File: config.mk
export PLATFORM = ihp-sg13g2
export DESIGN_NAME = frb_square_colour
export DESIGN_NICKNAME = d
export VERILOG_FILES = /design/src/rtl/frb_pkg.sv /design/src/rtl/frb_debounce.sv /design/src/rtl/frb_square_colour.sv
export SDC_FILE = /design/constraint.sdc
export NUM_CORES = 1
export LEC_CHECK = 0
export BUFFER_PORTS_ARGS = -buffer_cell sg13g2_buf_2
export CAP_MARGIN = 15
export CORE_ASPECT_RATIO = 0.7
export CORE_MARGIN = 20
export CORE_UTILIZATION = 58
export DETAILED_ROUTE_END_ITERATION = 12
export GPL_ROUTABILITY_DRIVEN = 1
export GPL_TIMING_DRIVEN = 0
export MAX_ROUTING_LAYER = Metal4
export PLACE_DENSITY = 0.84
export SLEW_MARGIN = 10
export SYNTH_ARGS = -nofsm -noshare
export SYNTH_HDL_FRONTEND = slang
export SYNTH_SLANG_ARGS = --single-unit
File: constraint.sdc
create_clock -name clk -period 1.8 [get_ports clk]
set_clock_uncertainty 0.2 [all_clocks]
set_input_delay 0.09 -clock clk [delete_from_list [all_inputs] [get_ports clk]]
set_output_delay 0.09 -clock clk [all_outputs]
set_load 0.02 [all_outputs]
File: src/rtl/frb_pkg.sv
// ---------------------------------------------------------------------------
// frb_pkg
// Shared definitions for the frb square strip: number of squares, the
// pixel colour constants and the IDLE/LOCKED state encoding.
// ---------------------------------------------------------------------------
package frb_pkg;

  localparam int NUM_FRB = 3;

  localparam logic [23:0] COL_OFF   = 24'h000000;  // not inside the strip
  localparam logic [23:0] COL_DIM   = 24'h808080;  // unselected square
  localparam logic [23:0] COL_LOCK  = 24'hFF0000;  // selected, cooling down
  localparam logic [23:0] COL_BLINK = 24'hFFFF00;  // selected, blink phase 1
  localparam logic [23:0] COL_SEL   = 24'hFFFFFF;  // selected, blink phase 0

  typedef enum logic {
    ST_IDLE   = 1'b0,
    ST_LOCKED = 1'b1
  } frb_state_e;

endpackage

File: src/rtl/frb_debounce.sv
// ---------------------------------------------------------------------------
// frb_debounce
// Two-flop synchroniser, counter debouncer and rising-edge detector for one
// raw push button.
//   clk     : pixel clock
//   rst_n   : asynchronous active-low reset
//   i_btn   : raw asynchronous button level (active high)
//   o_press : one-cycle pulse when the debounced level rises
// ---------------------------------------------------------------------------
module frb_debounce #(
  parameter int DEBOUNCE_CYCLES = 250000
) (
  input  logic clk,
  input  logic rst_n,
  input  logic i_btn,
  output logic o_press
);

  localparam int CNT_W = $clog2(DEBOUNCE_CYCLES + 1);
  localparam logic [CNT_W-1:0] CNT_LAST = CNT_W'(DEBOUNCE_CYCLES - 1);

  logic             r_sync1;
  logic             r_sync2;
  logic             r_level;
  logic             r_level_d;
  logic [CNT_W-1:0] r_cnt;

  // The counter only runs while the synchronised input disagrees with the
  // accepted level; any cycle of agreement (a bounce back) clears it.
  always_ff @(posedge clk or negedge rst_n) begin
    if (!rst_n) begin
      r_sync1   <= 1'b0;
      r_sync2   <= 1'b0;
      r_level   <= 1'b0;
      r_level_d <= 1'b0;
      r_cnt     <= '0;
    end else begin
      r_sync1   <= i_btn;
      r_sync2   <= r_sync1;
      r_level_d <= r_level;
      if (r_sync2 != r_level) begin
        if (r_cnt == CNT_LAST) begin
          r_level <= r_sync2;
          r_cnt   <= '0;
        end else begin
          r_cnt <= r_cnt + 1'b1;
        end
      end else begin
        r_cnt <= '0;
      end
    end
  end

  assign o_press = r_level & ~r_level_d;

endmodule

File: src/rtl/frb_square_colour.sv
// ---------------------------------------------------------------------------
// frb_square_colour
// Cursor / fire controller and pixel colouring for a strip of three squares.
//   clk, rst_n          : pixel clock, asynchronous active-low reset
//   frb_square_there    : pixel lies inside the strip
//   frb_select[1:0]     : square index under the pixel (3 = none)
//   frame_start         : one-cycle pulse per frame
//   btn_left/right/fire : raw push buttons
//   frb_rgb[23:0]       : strip colour, one clock after the pixel inputs
//   frb_rgb_valid       : frb_rgb overrides the background
//   cursor[1:0]         : highlighted square
//   fire_pulse          : one-cycle pulse on an accepted fire
//   fired_sel[1:0]      : cursor captured at the last accepted fire
// ---------------------------------------------------------------------------
module frb_square_colour
  import frb_pkg::*;
#(
  parameter int DEBOUNCE_CYCLES = 250000,
  parameter int BLINK_FRAMES    = 15,
  parameter int LOCK_FRAMES     = 30
) (
  input  logic        clk,
  input  logic        rst_n,
  input  logic        frb_square_there,
  input  logic [1:0]  frb_select,
  input  logic        frame_start,
  input  logic        btn_left,
  input  logic        btn_right,
  input  logic        btn_fire,
  output logic [23:0] frb_rgb,
  output logic        frb_rgb_valid,
  output logic [1:0]  cursor,
  output logic        fire_pulse,
  output logic [1:0]  fired_sel
);

  localparam int BLINK_W = $clog2(BLINK_FRAMES + 1);
  localparam int LOCK_W  = $clog2(LOCK_FRAMES + 1);
  localparam logic [BLINK_W-1:0] BLINK_LAST = BLINK_W'(BLINK_FRAMES - 1);
  localparam logic [LOCK_W-1:0]  LOCK_LAST  = LOCK_W'(LOCK_FRAMES - 1);
  localparam logic [1:0]         CUR_MAX    = 2'(NUM_FRB - 1);

  function automatic logic [23:0] pick_colour(
    input logic [1:0] sel,
    input logic [1:0] cur,
    input frb_state_e st,
    input logic       blink
  );
    if (sel != cur)          return COL_DIM;
    else if (st == ST_LOCKED) return COL_LOCK;
    else if (blink)           return COL_BLINK;
    else                      return COL_SEL;
  endfunction

  logic w_press_l, w_press_r, w_press_f;

  frb_debounce #(.DEBOUNCE_CYCLES(DEBOUNCE_CYCLES)) u_db_left (
    .clk(clk), .rst_n(rst_n), .i_btn(btn_left),  .o_press(w_press_l));
  frb_debounce #(.DEBOUNCE_CYCLES(DEBOUNCE_CYCLES)) u_db_right (
    .clk(clk), .rst_n(rst_n), .i_btn(btn_right), .o_press(w_press_r));
  frb_debounce #(.DEBOUNCE_CYCLES(DEBOUNCE_CYCLES)) u_db_fire (
    .clk(clk), .rst_n(rst_n), .i_btn(btn_fire),  .o_press(w_press_f));

  frb_state_e         r_state;
  frb_state_e         w_state_nxt;
  logic [1:0]         r_cursor;
  logic [1:0]         r_fired_sel;
  logic               r_fire_pulse;
  logic [LOCK_W-1:0]  r_lock_cnt;
  logic [BLINK_W-1:0] r_frame_cnt;
  logic               r_blink;
  logic [23:0]        r_rgb;
  logic               r_rgb_valid;

  logic w_lock_done;
  logic w_fire_accept;
  logic w_step_l;
  logic w_step_r;

  assign w_lock_done = (r_state == ST_LOCKED) && frame_start && (r_lock_cnt == LOCK_LAST);

  // FSM state register
  always_ff @(posedge clk or negedge rst_n) begin
    if (!rst_n) r_state <= ST_IDLE;
    else        r_state <= w_state_nxt;
  end

  // FSM next state
  always_comb begin
    w_state_nxt = r_state;
    case (r_state)
      ST_IDLE:   if (w_press_f)   w_state_nxt = ST_LOCKED;
      ST_LOCKED: if (w_lock_done) w_state_nxt = ST_IDLE;
      default:   w_state_nxt = ST_IDLE;
    endcase
  end

  // FSM outputs: a fire wins over any coincident move; in LOCKED every
  // press is simply dropped. Opposite moves in the same cycle cancel.
  always_comb begin
    w_fire_accept = 1'b0;
    w_step_l      = 1'b0;
    w_step_r      = 1'b0;
    if (r_state == ST_IDLE) begin
      w_fire_accept = w_press_f;
      w_step_l      = !w_press_f && w_press_l && !w_press_r;
      w_step_r      = !w_press_f && w_press_r && !w_press_l;
    end
  end

  always_ff @(posedge clk or negedge rst_n) begin
    if (!rst_n) begin
      r_cursor     <= '0;
      r_fired_sel  <= '0;
      r_fire_pulse <= 1'b0;
      r_lock_cnt   <= '0;
    end else begin
      r_fire_pulse <= w_fire_accept;
      if (w_fire_accept) r_fired_sel <= r_cursor;
      if (w_step_l)      r_cursor <= (r_cursor == 2'd0) ? CUR_MAX : r_cursor - 2'd1;
      else if (w_step_r) r_cursor <= (r_cursor == CUR_MAX) ? 2'd0 : r_cursor + 2'd1;
      if (r_state != ST_LOCKED) r_lock_cnt <= '0;
      else if (frame_start)     r_lock_cnt <= w_lock_done ? '0 : r_lock_cnt + 1'b1;
    end
  end

  // Blink phase runs freely on frame_start, independent of the FSM.
  always_ff @(posedge clk or negedge rst_n) begin
    if (!rst_n) begin
      r_frame_cnt <= '0;
      r_blink     <= 1'b0;
    end else if (frame_start) begin
      if (r_frame_cnt == BLINK_LAST) begin
        r_frame_cnt <= '0;
        r_blink     <= ~r_blink;
      end else begin
        r_frame_cnt <= r_frame_cnt + 1'b1;
      end
    end
  end

  // Pixel path: one register stage, colour taken from the cursor/state
  // held before this edge's update.
  always_ff @(posedge clk or negedge rst_n) begin
    if (!rst_n) begin
      r_rgb_valid <= 1'b0;
      r_rgb       <= COL_OFF;
    end else begin
      r_rgb_valid <= frb_square_there && (frb_select != 2'd3);
      r_rgb       <= (frb_square_there && (frb_select != 2'd3))
                     ? pick_colour(frb_select, r_cursor, r_state, r_blink)
                     : COL_OFF;
    end
  end

  assign frb_rgb       = r_rgb;
  assign frb_rgb_valid = r_rgb_valid;
  assign cursor        = r_cursor;
  assign fire_pulse    = r_fire_pulse;
  assign fired_sel     = r_fired_sel;

endmodule

==> results_dict.tcl, run 1 <==
set metrics [dict create \
    max_slew_margin 0.843 \
    cts.htree.levels 4 \
    clk_pin_slew_ns 0.03 \
    path_buf_inv 0 \
    cts_sinks 88 \
    rsz0062_at_grt "false" \
    synthCells 400 \
    failed_checks "fanout limit" \
    core.rowCount 24 \
    antenna_found_initial 0 \
    status "finished, violations left" \
    period_share 0.862 \
    synthDistinctLibCells 26 \
    end_kind "flop" \
    vias 2893 \
    crit_top_cell "nand4_1" \
    min_path_type "input pin to async pin" \
    ys_warn_count 1 \
    power_switching_share 0.158 \
    cp_top_family "simple AND/OR/NAND/NOR gates" \
    initial_core_util 0.605 \
    switching_power_uw 657 \
    die_x_um 175 \
    seq_power_share 0.672 \
    cts_tree "done" \
    totalPowerFinal_mw 4.16 \
    timing.final.setup_violations 0 \
    arrival_ns 1.56 \
    area_growth_syn_to_layout_pct 15.9 \
    postCtsSetupBuffers 0 \
    viasPerCell 5.81 \
    required_ns 1.81 \
    synthMuxAreaShare 0.0123 \
    internal-power_mw 3.51 \
    wire_per_inst_um 22.6 \
    tns_ns 0 \
    p_per_area_nw_per_um2 489 \
    grtUsageTotal 0.0925 \
    drv_slew 0 \
    gp_congestion 0.712 \
    irDropWorstVdd_mv 6.51 \
    ys_seq_area_frac 0.587 \
    synth_compound_area_frac 0.0296 \
    cp_max_fo 6 \
    startpoint_type "flop" \
    taps 0 \
    ctsRootBufferMaster "buf_4" \
    finalCriticalPeriod_ns 1.55 \
    synth-xor-area-share 0.120 \
    yosys.area_share.simple 0.214 \
    synth_nets 409 \
    ys_seq_elements 88 \
    slowest_stage "nor4_2" \
    ios 39 \
    io_buffer_count 37 \
    grt-ovfl-total 0 \
    hold_viol 0 \
    drive_gt1_frac 0.118 \
    grt_pass1_vias 3042 \
    fmaxAchievable_mhz 645 \
    grt_max_degree 17 \
    chipHeight_um 134 \
    tightestPinTransition_ns 0.394 \
    cap_violations 0 \
    core-area_um2 12100 \
    combPwrFrac 0.047 \
    clkLatencyLatePin_ns 0.34 \
    fillers 530 \
    diodes 0 \
    clockBufferDepth 2 \
    drtAntennaViolNets 0 \
    p_leak_nw 280 \
    slowest_delay_ns 0.32 \
    drtPass1Iterations 4 \
    drtIter0Drc 152 \
    crit_chain "nand4_1, nor4_2, nand4_1, xnor2_1, nor2_2" \
    cts_buffers 17 \
    die_area_um2 23400 \
    dp.final_hpwl_um 8150 \
    netlist_area_um2 7350 \
    finalNetCount 501 \
    drcViolationCount 0 \
    hold_buffers 13 \
    wirelength_um 11300 \
    grt_first_pass_wirelength_um 18000 \
    pwr-share-clk 0.281 \
    synth_comb_area_leader "simple AND/OR/NAND/NOR gates" \
    worst-setup-path-type "flop to flop" \
    synth_area_per_cell_um2 18.4 \
    cts_resized 0 \
    drv_fanout 1 \
]
-- kinds of logic (layout without fill, tap and decap cells) --
| logic type | count (synthesis) | count (layout) |
|---|---|---|
| AO/OA/AOI/OAI | 22 | 22 |
| XOR/XNOR | 61 | 61 |
| buffers and inverters | 41 | 139 |
| flip-flops | 88 | 88 |
| multiplexers | 5 | 5 |
| AND/OR/NAND/NOR | 183 | 183 |
-- sequential cells by signal, summed over array words and instances (netlist names), 2 cells and up --
register          flops
cursor                2
fired_sel             2
frb_rgb               6
r_frame_cnt           4
r_lock_cnt            5
u_db_fire.r_cnt      18
u_db_left.r_cnt      18
u_db_right.r_cnt     18
-- cells in the final DEF, fill, tap and decap left out, drive strengths merged --
cell type,instances
dlygate4sd3,15
and4,2
nand2b,14
and2,4
nor3,10
nor4,8
a22oi,3
a21o,2
xor2,33
nor2,73
o21ai,11
nand3b,1
nand3,24
dfrbpq,88
nand2,28
a221oi,1
and3,2
nor2b,3
nand4,14
a21oi,5
buf,100
xnor2,28
inv,24
mux2,5
-- final timing paths --
kind	endpoint	slack (ns)	startpoint	depth (start not counted)
max	u_db_fire.r_cnt[17]	0.25	u_db_fire.r_cnt[0]	5
min	r_frame_cnt[3]	0.03	rst_n	3
max reg2reg	u_db_fire.r_cnt[17]	0.25	u_db_fire.r_cnt[0]	5
min reg2reg	u_db_right.r_level_d	0.04	u_db_right.r_level	0
max in group asynchronous	u_db_fire.r_level	1.01	rst_n	4
min in group clk	u_db_right.r_level_d	0.04	u_db_right.r_level	0
-- area by class of cell --
class | count | area (µm²) | share of cell area
Buffer | 25 | 181 | 0.0213
Clock buffer | 17 | 392 | 0.0460
Clock inverter | 8 | 43.5 | 0.00511
Inverter | 16 | 87.1 | 0.0102
Multi-Input combinational cell | 271 | 2770 | 0.325
Sequential cell | 88 | 4310 | 0.506
Timing Repair Buffer | 73 | 733 | 0.0861
-- cells in the mapped netlist --
cell | number | area [µm²]
a21oi_1 | 5 | 45.4
nand4_1 | 14 | 152
nor3_1 | 9 | 81.6
dfrbpq_1 | 88 | 4310
inv_1 | 16 | 87.1
nand3b_1 | 1 | 12.7
nor2_2 | 2 | 21.8
a22oi_1 | 3 | 32.5
nand3_1 | 24 | 218
o21ai_1 | 11 | 99.8
and3_1 | 2 | 25.4
and4_1 | 2 | 29.0
buf_1 | 25 | 181
nor3_2 | 1 | 16.3
a21o_1 | 2 | 25.4
and2_1 | 4 | 36.3
xor2_1 | 33 | 479
nand2_1 | 28 | 203
nor4_2 | 2 | 43.5
xnor2_1 | 28 | 406
a221oi_1 | 1 | 14.5
nor4_1 | 6 | 65.3
mux2_1 | 5 | 90.7
nand2b_1 | 14 | 127
nor2_1 | 71 | 515
nor2b_1 | 3 | 27.2
-- worst min-delay path, cell delays in order --
cell and delay (ns):
buf_2 0.05, buf_1 0.12, buf_1 0.16
-- metal layers --
layer | up-vias | global-route usage | routed length [µm]
Metal5 | - | - | 0
Metal2 | 1307 | 0.165 | 6040
Metal1 | 1561 | - | -
Metal3 | 25 | 0.107 | 5100
Metal4 | 0 | 0 | 120
-- power by group through the flow --
stage	registers, mW	clock network (mW)	logic, mW
floorplan	2.81	0	0.0886
global placement	2.82	0	0.156
detailed placement	2.82	0	0.176
CTS	2.79	1.19	0.194
global route	2.80	1.26	0.215
finish	2.80	1.17	0.196
-- through the flow --
step	setup slack, ns	cell area, µm²	instances	hold WS, ns	util
floorplan	0.449	7350	400	-0.0778	-
global placement	0.192	7680	437	-0.0178	0.632
detailed placement	0.270	7840	458	-0.0188	0.645
CTS	0.251	8480	496	0.00129	0.698
global route	0.148	8520	498	0.0384	0.701
finish	0.249	8520	498	0.0270	0.701
(Power assumes the default switching activity.)
==> run 2: changes to the inputs <==
--- a/config.mk
+++ b/config.mk
@@ -7,14 +7,16 @@
 export LEC_CHECK = 0
 export BUFFER_PORTS_ARGS = -buffer_cell sg13g2_buf_2
 export CAP_MARGIN = 15
+export CELL_PAD_IN_SITES_DETAIL_PLACEMENT = 0
+export CELL_PAD_IN_SITES_GLOBAL_PLACEMENT = 1
 export CORE_ASPECT_RATIO = 0.7
 export CORE_MARGIN = 20
-export CORE_UTILIZATION = 58
+export CORE_UTILIZATION = 30
 export DETAILED_ROUTE_END_ITERATION = 12
 export GPL_ROUTABILITY_DRIVEN = 1
 export GPL_TIMING_DRIVEN = 0
 export MAX_ROUTING_LAYER = Metal4
-export PLACE_DENSITY = 0.84
+export PLACE_DENSITY = 0.58
 export SLEW_MARGIN = 10
 export SYNTH_ARGS = -nofsm -noshare
 export SYNTH_HDL_FRONTEND = slang
==> results_dict.tcl, run 2 (synthesis gave the netlist of run 1 again) <==
set metrics [dict create \
    core-area_um2 23300 \
    holdPathEnd "u_db_fire.r_level_d" \
    hold_viol 0 \
    route.metal4.wl_um 62 \
    status "finished, violations left" \
    wirelength_um 11300 \
    drive_gt1_frac 0.119 \
    max_slew_margin 0.845 \
    final_common_cell "dfrbpq_1" \
    rsz0062_at_grt "false" \
    drv_slew 0 \
    vias 2899 \
    grt_first_pass_wirelength_um 18800 \
    area_growth_syn_to_layout_pct 20.1 \
    cts_buffers 17 \
    r2r.worst_path.cells 5 \
    core.rowCount 33 \
    grt_pass1_vias 3120 \
    min_path_type "flop to flop" \
    worst-setup-path-type "flop to flop" \
    drtIter0Drc 128 \
    initial_core_util 0.315 \
    postCtsSetupBuffers 0 \
    combPwrFrac 0.038 \
    taps 0 \
    clkLatencyLatePin_ns 0.29 \
    finalNetCount 498 \
    seq_power_share 0.566 \
    layout_common_cells "88 x dfrbpq_1, 71 x nor2_1, 46 x buf_1" \
    ctsRootBufferMaster "buf_8" \
    drtPass1Iterations 4 \
    switching_power_uw 770 \
    grtUsageTotal 0.0586 \
    hp-start "u_db_fire.r_level" \
    gp_congestion 0.673 \
    power_switching_share 0.156 \
    cp_max_fo 6 \
    chipHeight_um 171 \
    rrSetupSlack_ns 0.24 \
    dr_wl_metal3_um 5940 \
    die_x_um 227 \
    ios 39 \
    antenna_found_initial 0 \
    worstReg2RegEnd "u_db_fire.r_cnt[17]" \
    hold-path-cell-count 0 \
    wire_per_inst_um 22.8 \
    io_buffer_count 37 \
    finalCriticalPeriod_ns 1.56 \
    p_leak_nw 957 \
    grt-ovfl-total 0 \
    cap_violations 0 \
    startpoint_type "flop" \
    irDropWorstVdd_mv 5.55 \
    dp.final_hpwl_um 8300 \
    reg2reg_from "u_db_fire.r_cnt[0]" \
    drcViolationCount 0 \
    fmaxAchievable_mhz 639 \
    tns_ns 0 \
    tightestPinTransition_ns 0.388 \
    final_area_um2 8830 \
    grt_max_degree 17 \
    drtAntennaViolNets 0 \
    p_per_area_nw_per_um2 559 \
    diodes 0 \
    timing.final.setup_violations 0 \
    drv_fanout 1 \
    die_area_um2 38800 \
    arrival_ns 1.53 \
    failed_checks "fanout limit" \
    clockBufferDepth 2 \
    clk_pin_slew_ns 0.03 \
    cts_sinks 88 \
    viasPerCell 5.86 \
    pwr-share-clk 0.396 \
    top_regs "u_db_fire.r_cnt x18, u_db_left.r_cnt x18, u_db_right.r_cnt x18" \
    end_kind "flop" \
    period_share 0.869 \
    required_ns 1.77 \
    cts_tree "done" \
    cts.htree.levels 4 \
    place_area_um2 7840 \
    internal-power_mw 4.17 \
    drt-metal2-wl_um 5280 \
]
-- run 2: cell count changes in the layout (fill, tap and decap cells not counted), sizes merged --
cell         change
dlygate4sd3      -3
-- run 2: how the worst max path moves through the flow --
| stage | startpoint | to | depth (start not counted) |
|---|---|---|---|
| finish | u_db_fire.r_cnt[0] | u_db_fire.r_cnt[17] | 5 |
| global route | u_db_right.r_cnt[1] | u_db_right.r_cnt[13] | 5 |
| CTS | u_db_fire.r_cnt[0] | u_db_fire.r_cnt[17] | 5 |
| detailed placement | u_db_right.r_cnt[0] | u_db_right.r_cnt[13] | 5 |
| global placement | rst_n | u_db_left.r_cnt[17] | 1 |
| floorplan | u_db_fire.r_cnt[0] | u_db_fire.r_cnt[17] | 5 |
-- run 2: area by class of cell --
class	instances	area [µm²]
Timing Repair Buffer	70	684
Buffer	25	181
Multi-Input combinational cell	271	2770
Inverter	16	87.1
Fill cell	1434	14500
Clock inverter	8	43.5
Clock buffer	17	749
Sequential cell	88	4310
-- run 2: metrics by stage --
stage,hold slack [ns],setup slack [ns],utilization,power (mW),instances
3_3_place_gp,-0.0188,0.0983,0.330,2.99,437
5_1_grt,0.0384,0.0626,0.379,5.09,495
2_1_floorplan,-0.0778,0.449,-,2.90,400
3_5_place_dp,-0.0182,0.217,0.336,2.99,458
6_report,0.0384,0.236,0.379,4.94,495
4_1_cts,0.0354,0.208,0.379,4.99,495
-- run 2: layer usage --
layer,GRT usage,up-vias,share of wire
Metal1,-,1565,-
Metal2,0.0908,1319,0.47
Metal3,0.0787,15,0.53
Metal4,0,0,0.0055
Metal5,-,-,0
-- run 2: timing repair --
| item | CTS | global route |
|---|---|---|
| endpoints found under the hold margin | 17 | 0 |
| hold buffers | 12 | 0 |
| resized for setup | 0 | 0 |
-- run 2: power groups by stage --
stage | sequential, mW | clock, mW | combinational (mW)
after detailed placement | 2.82 | 0 | 0.174
after CTS | 2.80 | 2.00 | 0.192
after global routing | 2.80 | 2.07 | 0.211
after global placement | 2.82 | 0 | 0.161
final | 2.80 | 1.95 | 0.188
after floorplan | 2.81 | 0 | 0.0886
-- run 2: worst max-delay path, cell delays in order, from the launching register on --
cell      delay (ns)
dfrbpq_1        0.24
nand4_1         0.28
nor4_2          0.35
nand4_1         0.20
xnor2_1         0.13
nor2_2          0.04
==> run 3: changes to the inputs <==
--- a/config.mk
+++ b/config.mk
@@ -17,6 +17,7 @@
 export GPL_TIMING_DRIVEN = 0
 export MAX_ROUTING_LAYER = Metal4
 export PLACE_DENSITY = 0.58
+export SETUP_SLACK_MARGIN = 0.3
 export SLEW_MARGIN = 10
 export SYNTH_ARGS = -nofsm -noshare
 export SYNTH_HDL_FRONTEND = slang
==> results_dict.tcl, run 3 (synthesis gave the netlist of run 1 again) <==
set metrics [dict create \
    reg2reg_from "u_db_left.r_cnt[0]" \
    worst-setup-path-type "flop to flop" \
    max_slew_margin 0.893 \
    status "finished, violations left" \
    p_per_area_nw_per_um2 555 \
    clk_pin_slew_ns 0.03 \
    cp_max_fo 5 \
    grt-ovfl-total 0 \
    dp.final_hpwl_um 8300 \
    failed_checks "fanout limit" \
    vias 2920 \
    clkLatencyLatePin_ns 0.30 \
    drt-metal2-wl_um 5410 \
    critical_path.startpoint "u_db_left.r_cnt[0]" \
    gp_congestion 0.673 \
    worstReg2RegEnd "u_db_left.r_cnt[17]" \
    drv_slew 0 \
    cts_tree "done" \
    hold_viol 0 \
    cts_buffers 17 \
    diodes 0 \
    core-area_um2 23300 \
    route.metal4.wl_um 22 \
    utilization 0.382 \
    irDropWorstVdd_mv 5.69 \
    drv_fanout 1 \
    core.rowCount 33 \
    startpoint_type "flop" \
    r2r.worst_path.cells 6 \
    layout_common_cells "88 x dfrbpq_1, 71 x nor2_1, 48 x buf_1" \
    drtAntennaViolNets 0 \
    clockBufferDepth 2 \
    wire_per_inst_um 22.6 \
    area_growth_syn_to_layout_pct 21.2 \
    cts_sinks 88 \
    die_area_um2 38800 \
    hp-start "u_db_fire.r_level" \
    cap_violations 0 \
    io_buffer_count 37 \
    totalPowerFinal_mw 4.94 \
    rsz0062_at_grt "false" \
    min_path_type "flop to flop" \
    p_leak_nw 953 \
    finalNetCount 506 \
    ios 39 \
    tightestPinTransition_ns 0.267 \
    cts.htree.levels 4 \
    fmaxAchievable_mhz 728 \
    finalCriticalPeriod_ns 1.37 \
    dr_wl_metal3_um 5960 \
    tns_ns 0 \
    drive_gt1_frac 0.131 \
    antenna_found_initial 0 \
    hold-path-cell-count 0 \
    drtPass1Iterations 3 \
    grt_first_pass_wirelength_um 18900 \
    initial_core_util 0.315 \
    rrSetupSlack_ns 0.43 \
    whs_ns 0.0387 \
    ctsRootBufferMaster "buf_8" \
    final_common_cell "dfrbpq_1" \
    holdPathEnd "u_db_fire.r_level_d" \
    drtIter0Drc 120 \
    timing.final.setup_violations 0 \
    die_x_um 227 \
    taps 0 \
    arrival_ns 1.35 \
    grt_pass1_vias 3127 \
    top_regs "u_db_fire.r_cnt x18, u_db_left.r_cnt x18, u_db_right.r_cnt x18" \
    wirelength_um 11400 \
    grtUsageTotal 0.0588 \
    period_share 0.763 \
    drcViolationCount 0 \
    required_ns 1.77 \
    viasPerCell 5.81 \
    end_kind "flop" \
    chipHeight_um 171 \
    grt_max_degree 17 \
]
-- run 3: changes by cell type in the layout (fill, tap and decap cells not counted) --
cell	before	now
nand2b_1	14	13
dlygate4sd3_1	12	11
buf_2	37	41
buf_1	46	48
buf_4	0	2
nand2b_2	0	1
dlygate4sd2_1	0	1
-- run 3: cell type report --
cell class	instances	area (µm²)
sequential	88	4310
buffer	25	183
fill	1428	14400
timing repair buffer	78	760
clock inverter	8	43.5
inverter	16	87.1
clock buffer	17	749
multi-input combinational	271	2770
-- run 3: worst max path at each step --
stage | endpoint | slack [ns] | cells after the start
2_1_floorplan | u_db_fire.r_cnt[17] | 0.45 | 5
3_3_place_gp | u_db_left.r_cnt[17] | 0.1 | 1
3_5_place_dp | u_db_right.r_cnt[13] | 0.22 | 5
4_1_cts | frb_rgb[7] | 0.33 | 6
5_1_grt | u_db_right.r_cnt[16] | 0.31 | 6
6_report | u_db_left.r_cnt[17] | 0.43 | 6
-- run 3: repair_timing --
| item | 4_1_cts | 5_1_grt |
|---|---|---|
| pin swaps | 2 | 2 |
| setup buffers | 5 | 3 |
| endpoints found under the setup margin | 14 | 11 |
| endpoints found under the hold margin | 17 | 0 |
| resized for setup | 0 | 3 |
| hold buffers | 12 | 0 |
-- run 3: layer usage --
metal,vias to the layer above,track usage,part of all wire
Metal5,-,-,0
Metal4,0,0,0.0019
Metal3,8,0.0786,0.52
Metal2,1333,0.0917,0.48
Metal1,1579,-,-
-- run 3: per-stage QoR --
stage	cells	area, µm²	worst slack (ns)
6_report	503	8910	0.426
5_1_grt	503	8910	0.309
4_1_cts	500	8870	0.333
3_5_place_dp	458	7840	0.217
3_3_place_gp	437	7680	0.0983
2_1_floorplan	400	7350	0.449
-- run 3: power breakdown --
group | switching (mW) | internal (mW)
Clock | 0.615 | 1.34
Sequential | 0.0553 | 2.74
Combinational | 0.105 | 0.0832
Total | 0.775 | 4.17
-- run 3: worst max-delay path, cell delays in order (launching register included) --
cell and delay (ns):
dfrbpq_1 0.22, nand4_1 0.10, buf_2 0.11, nor3_2 0.18
and4_1 0.25, nand3_1 0.10, a21oi_1 0.08
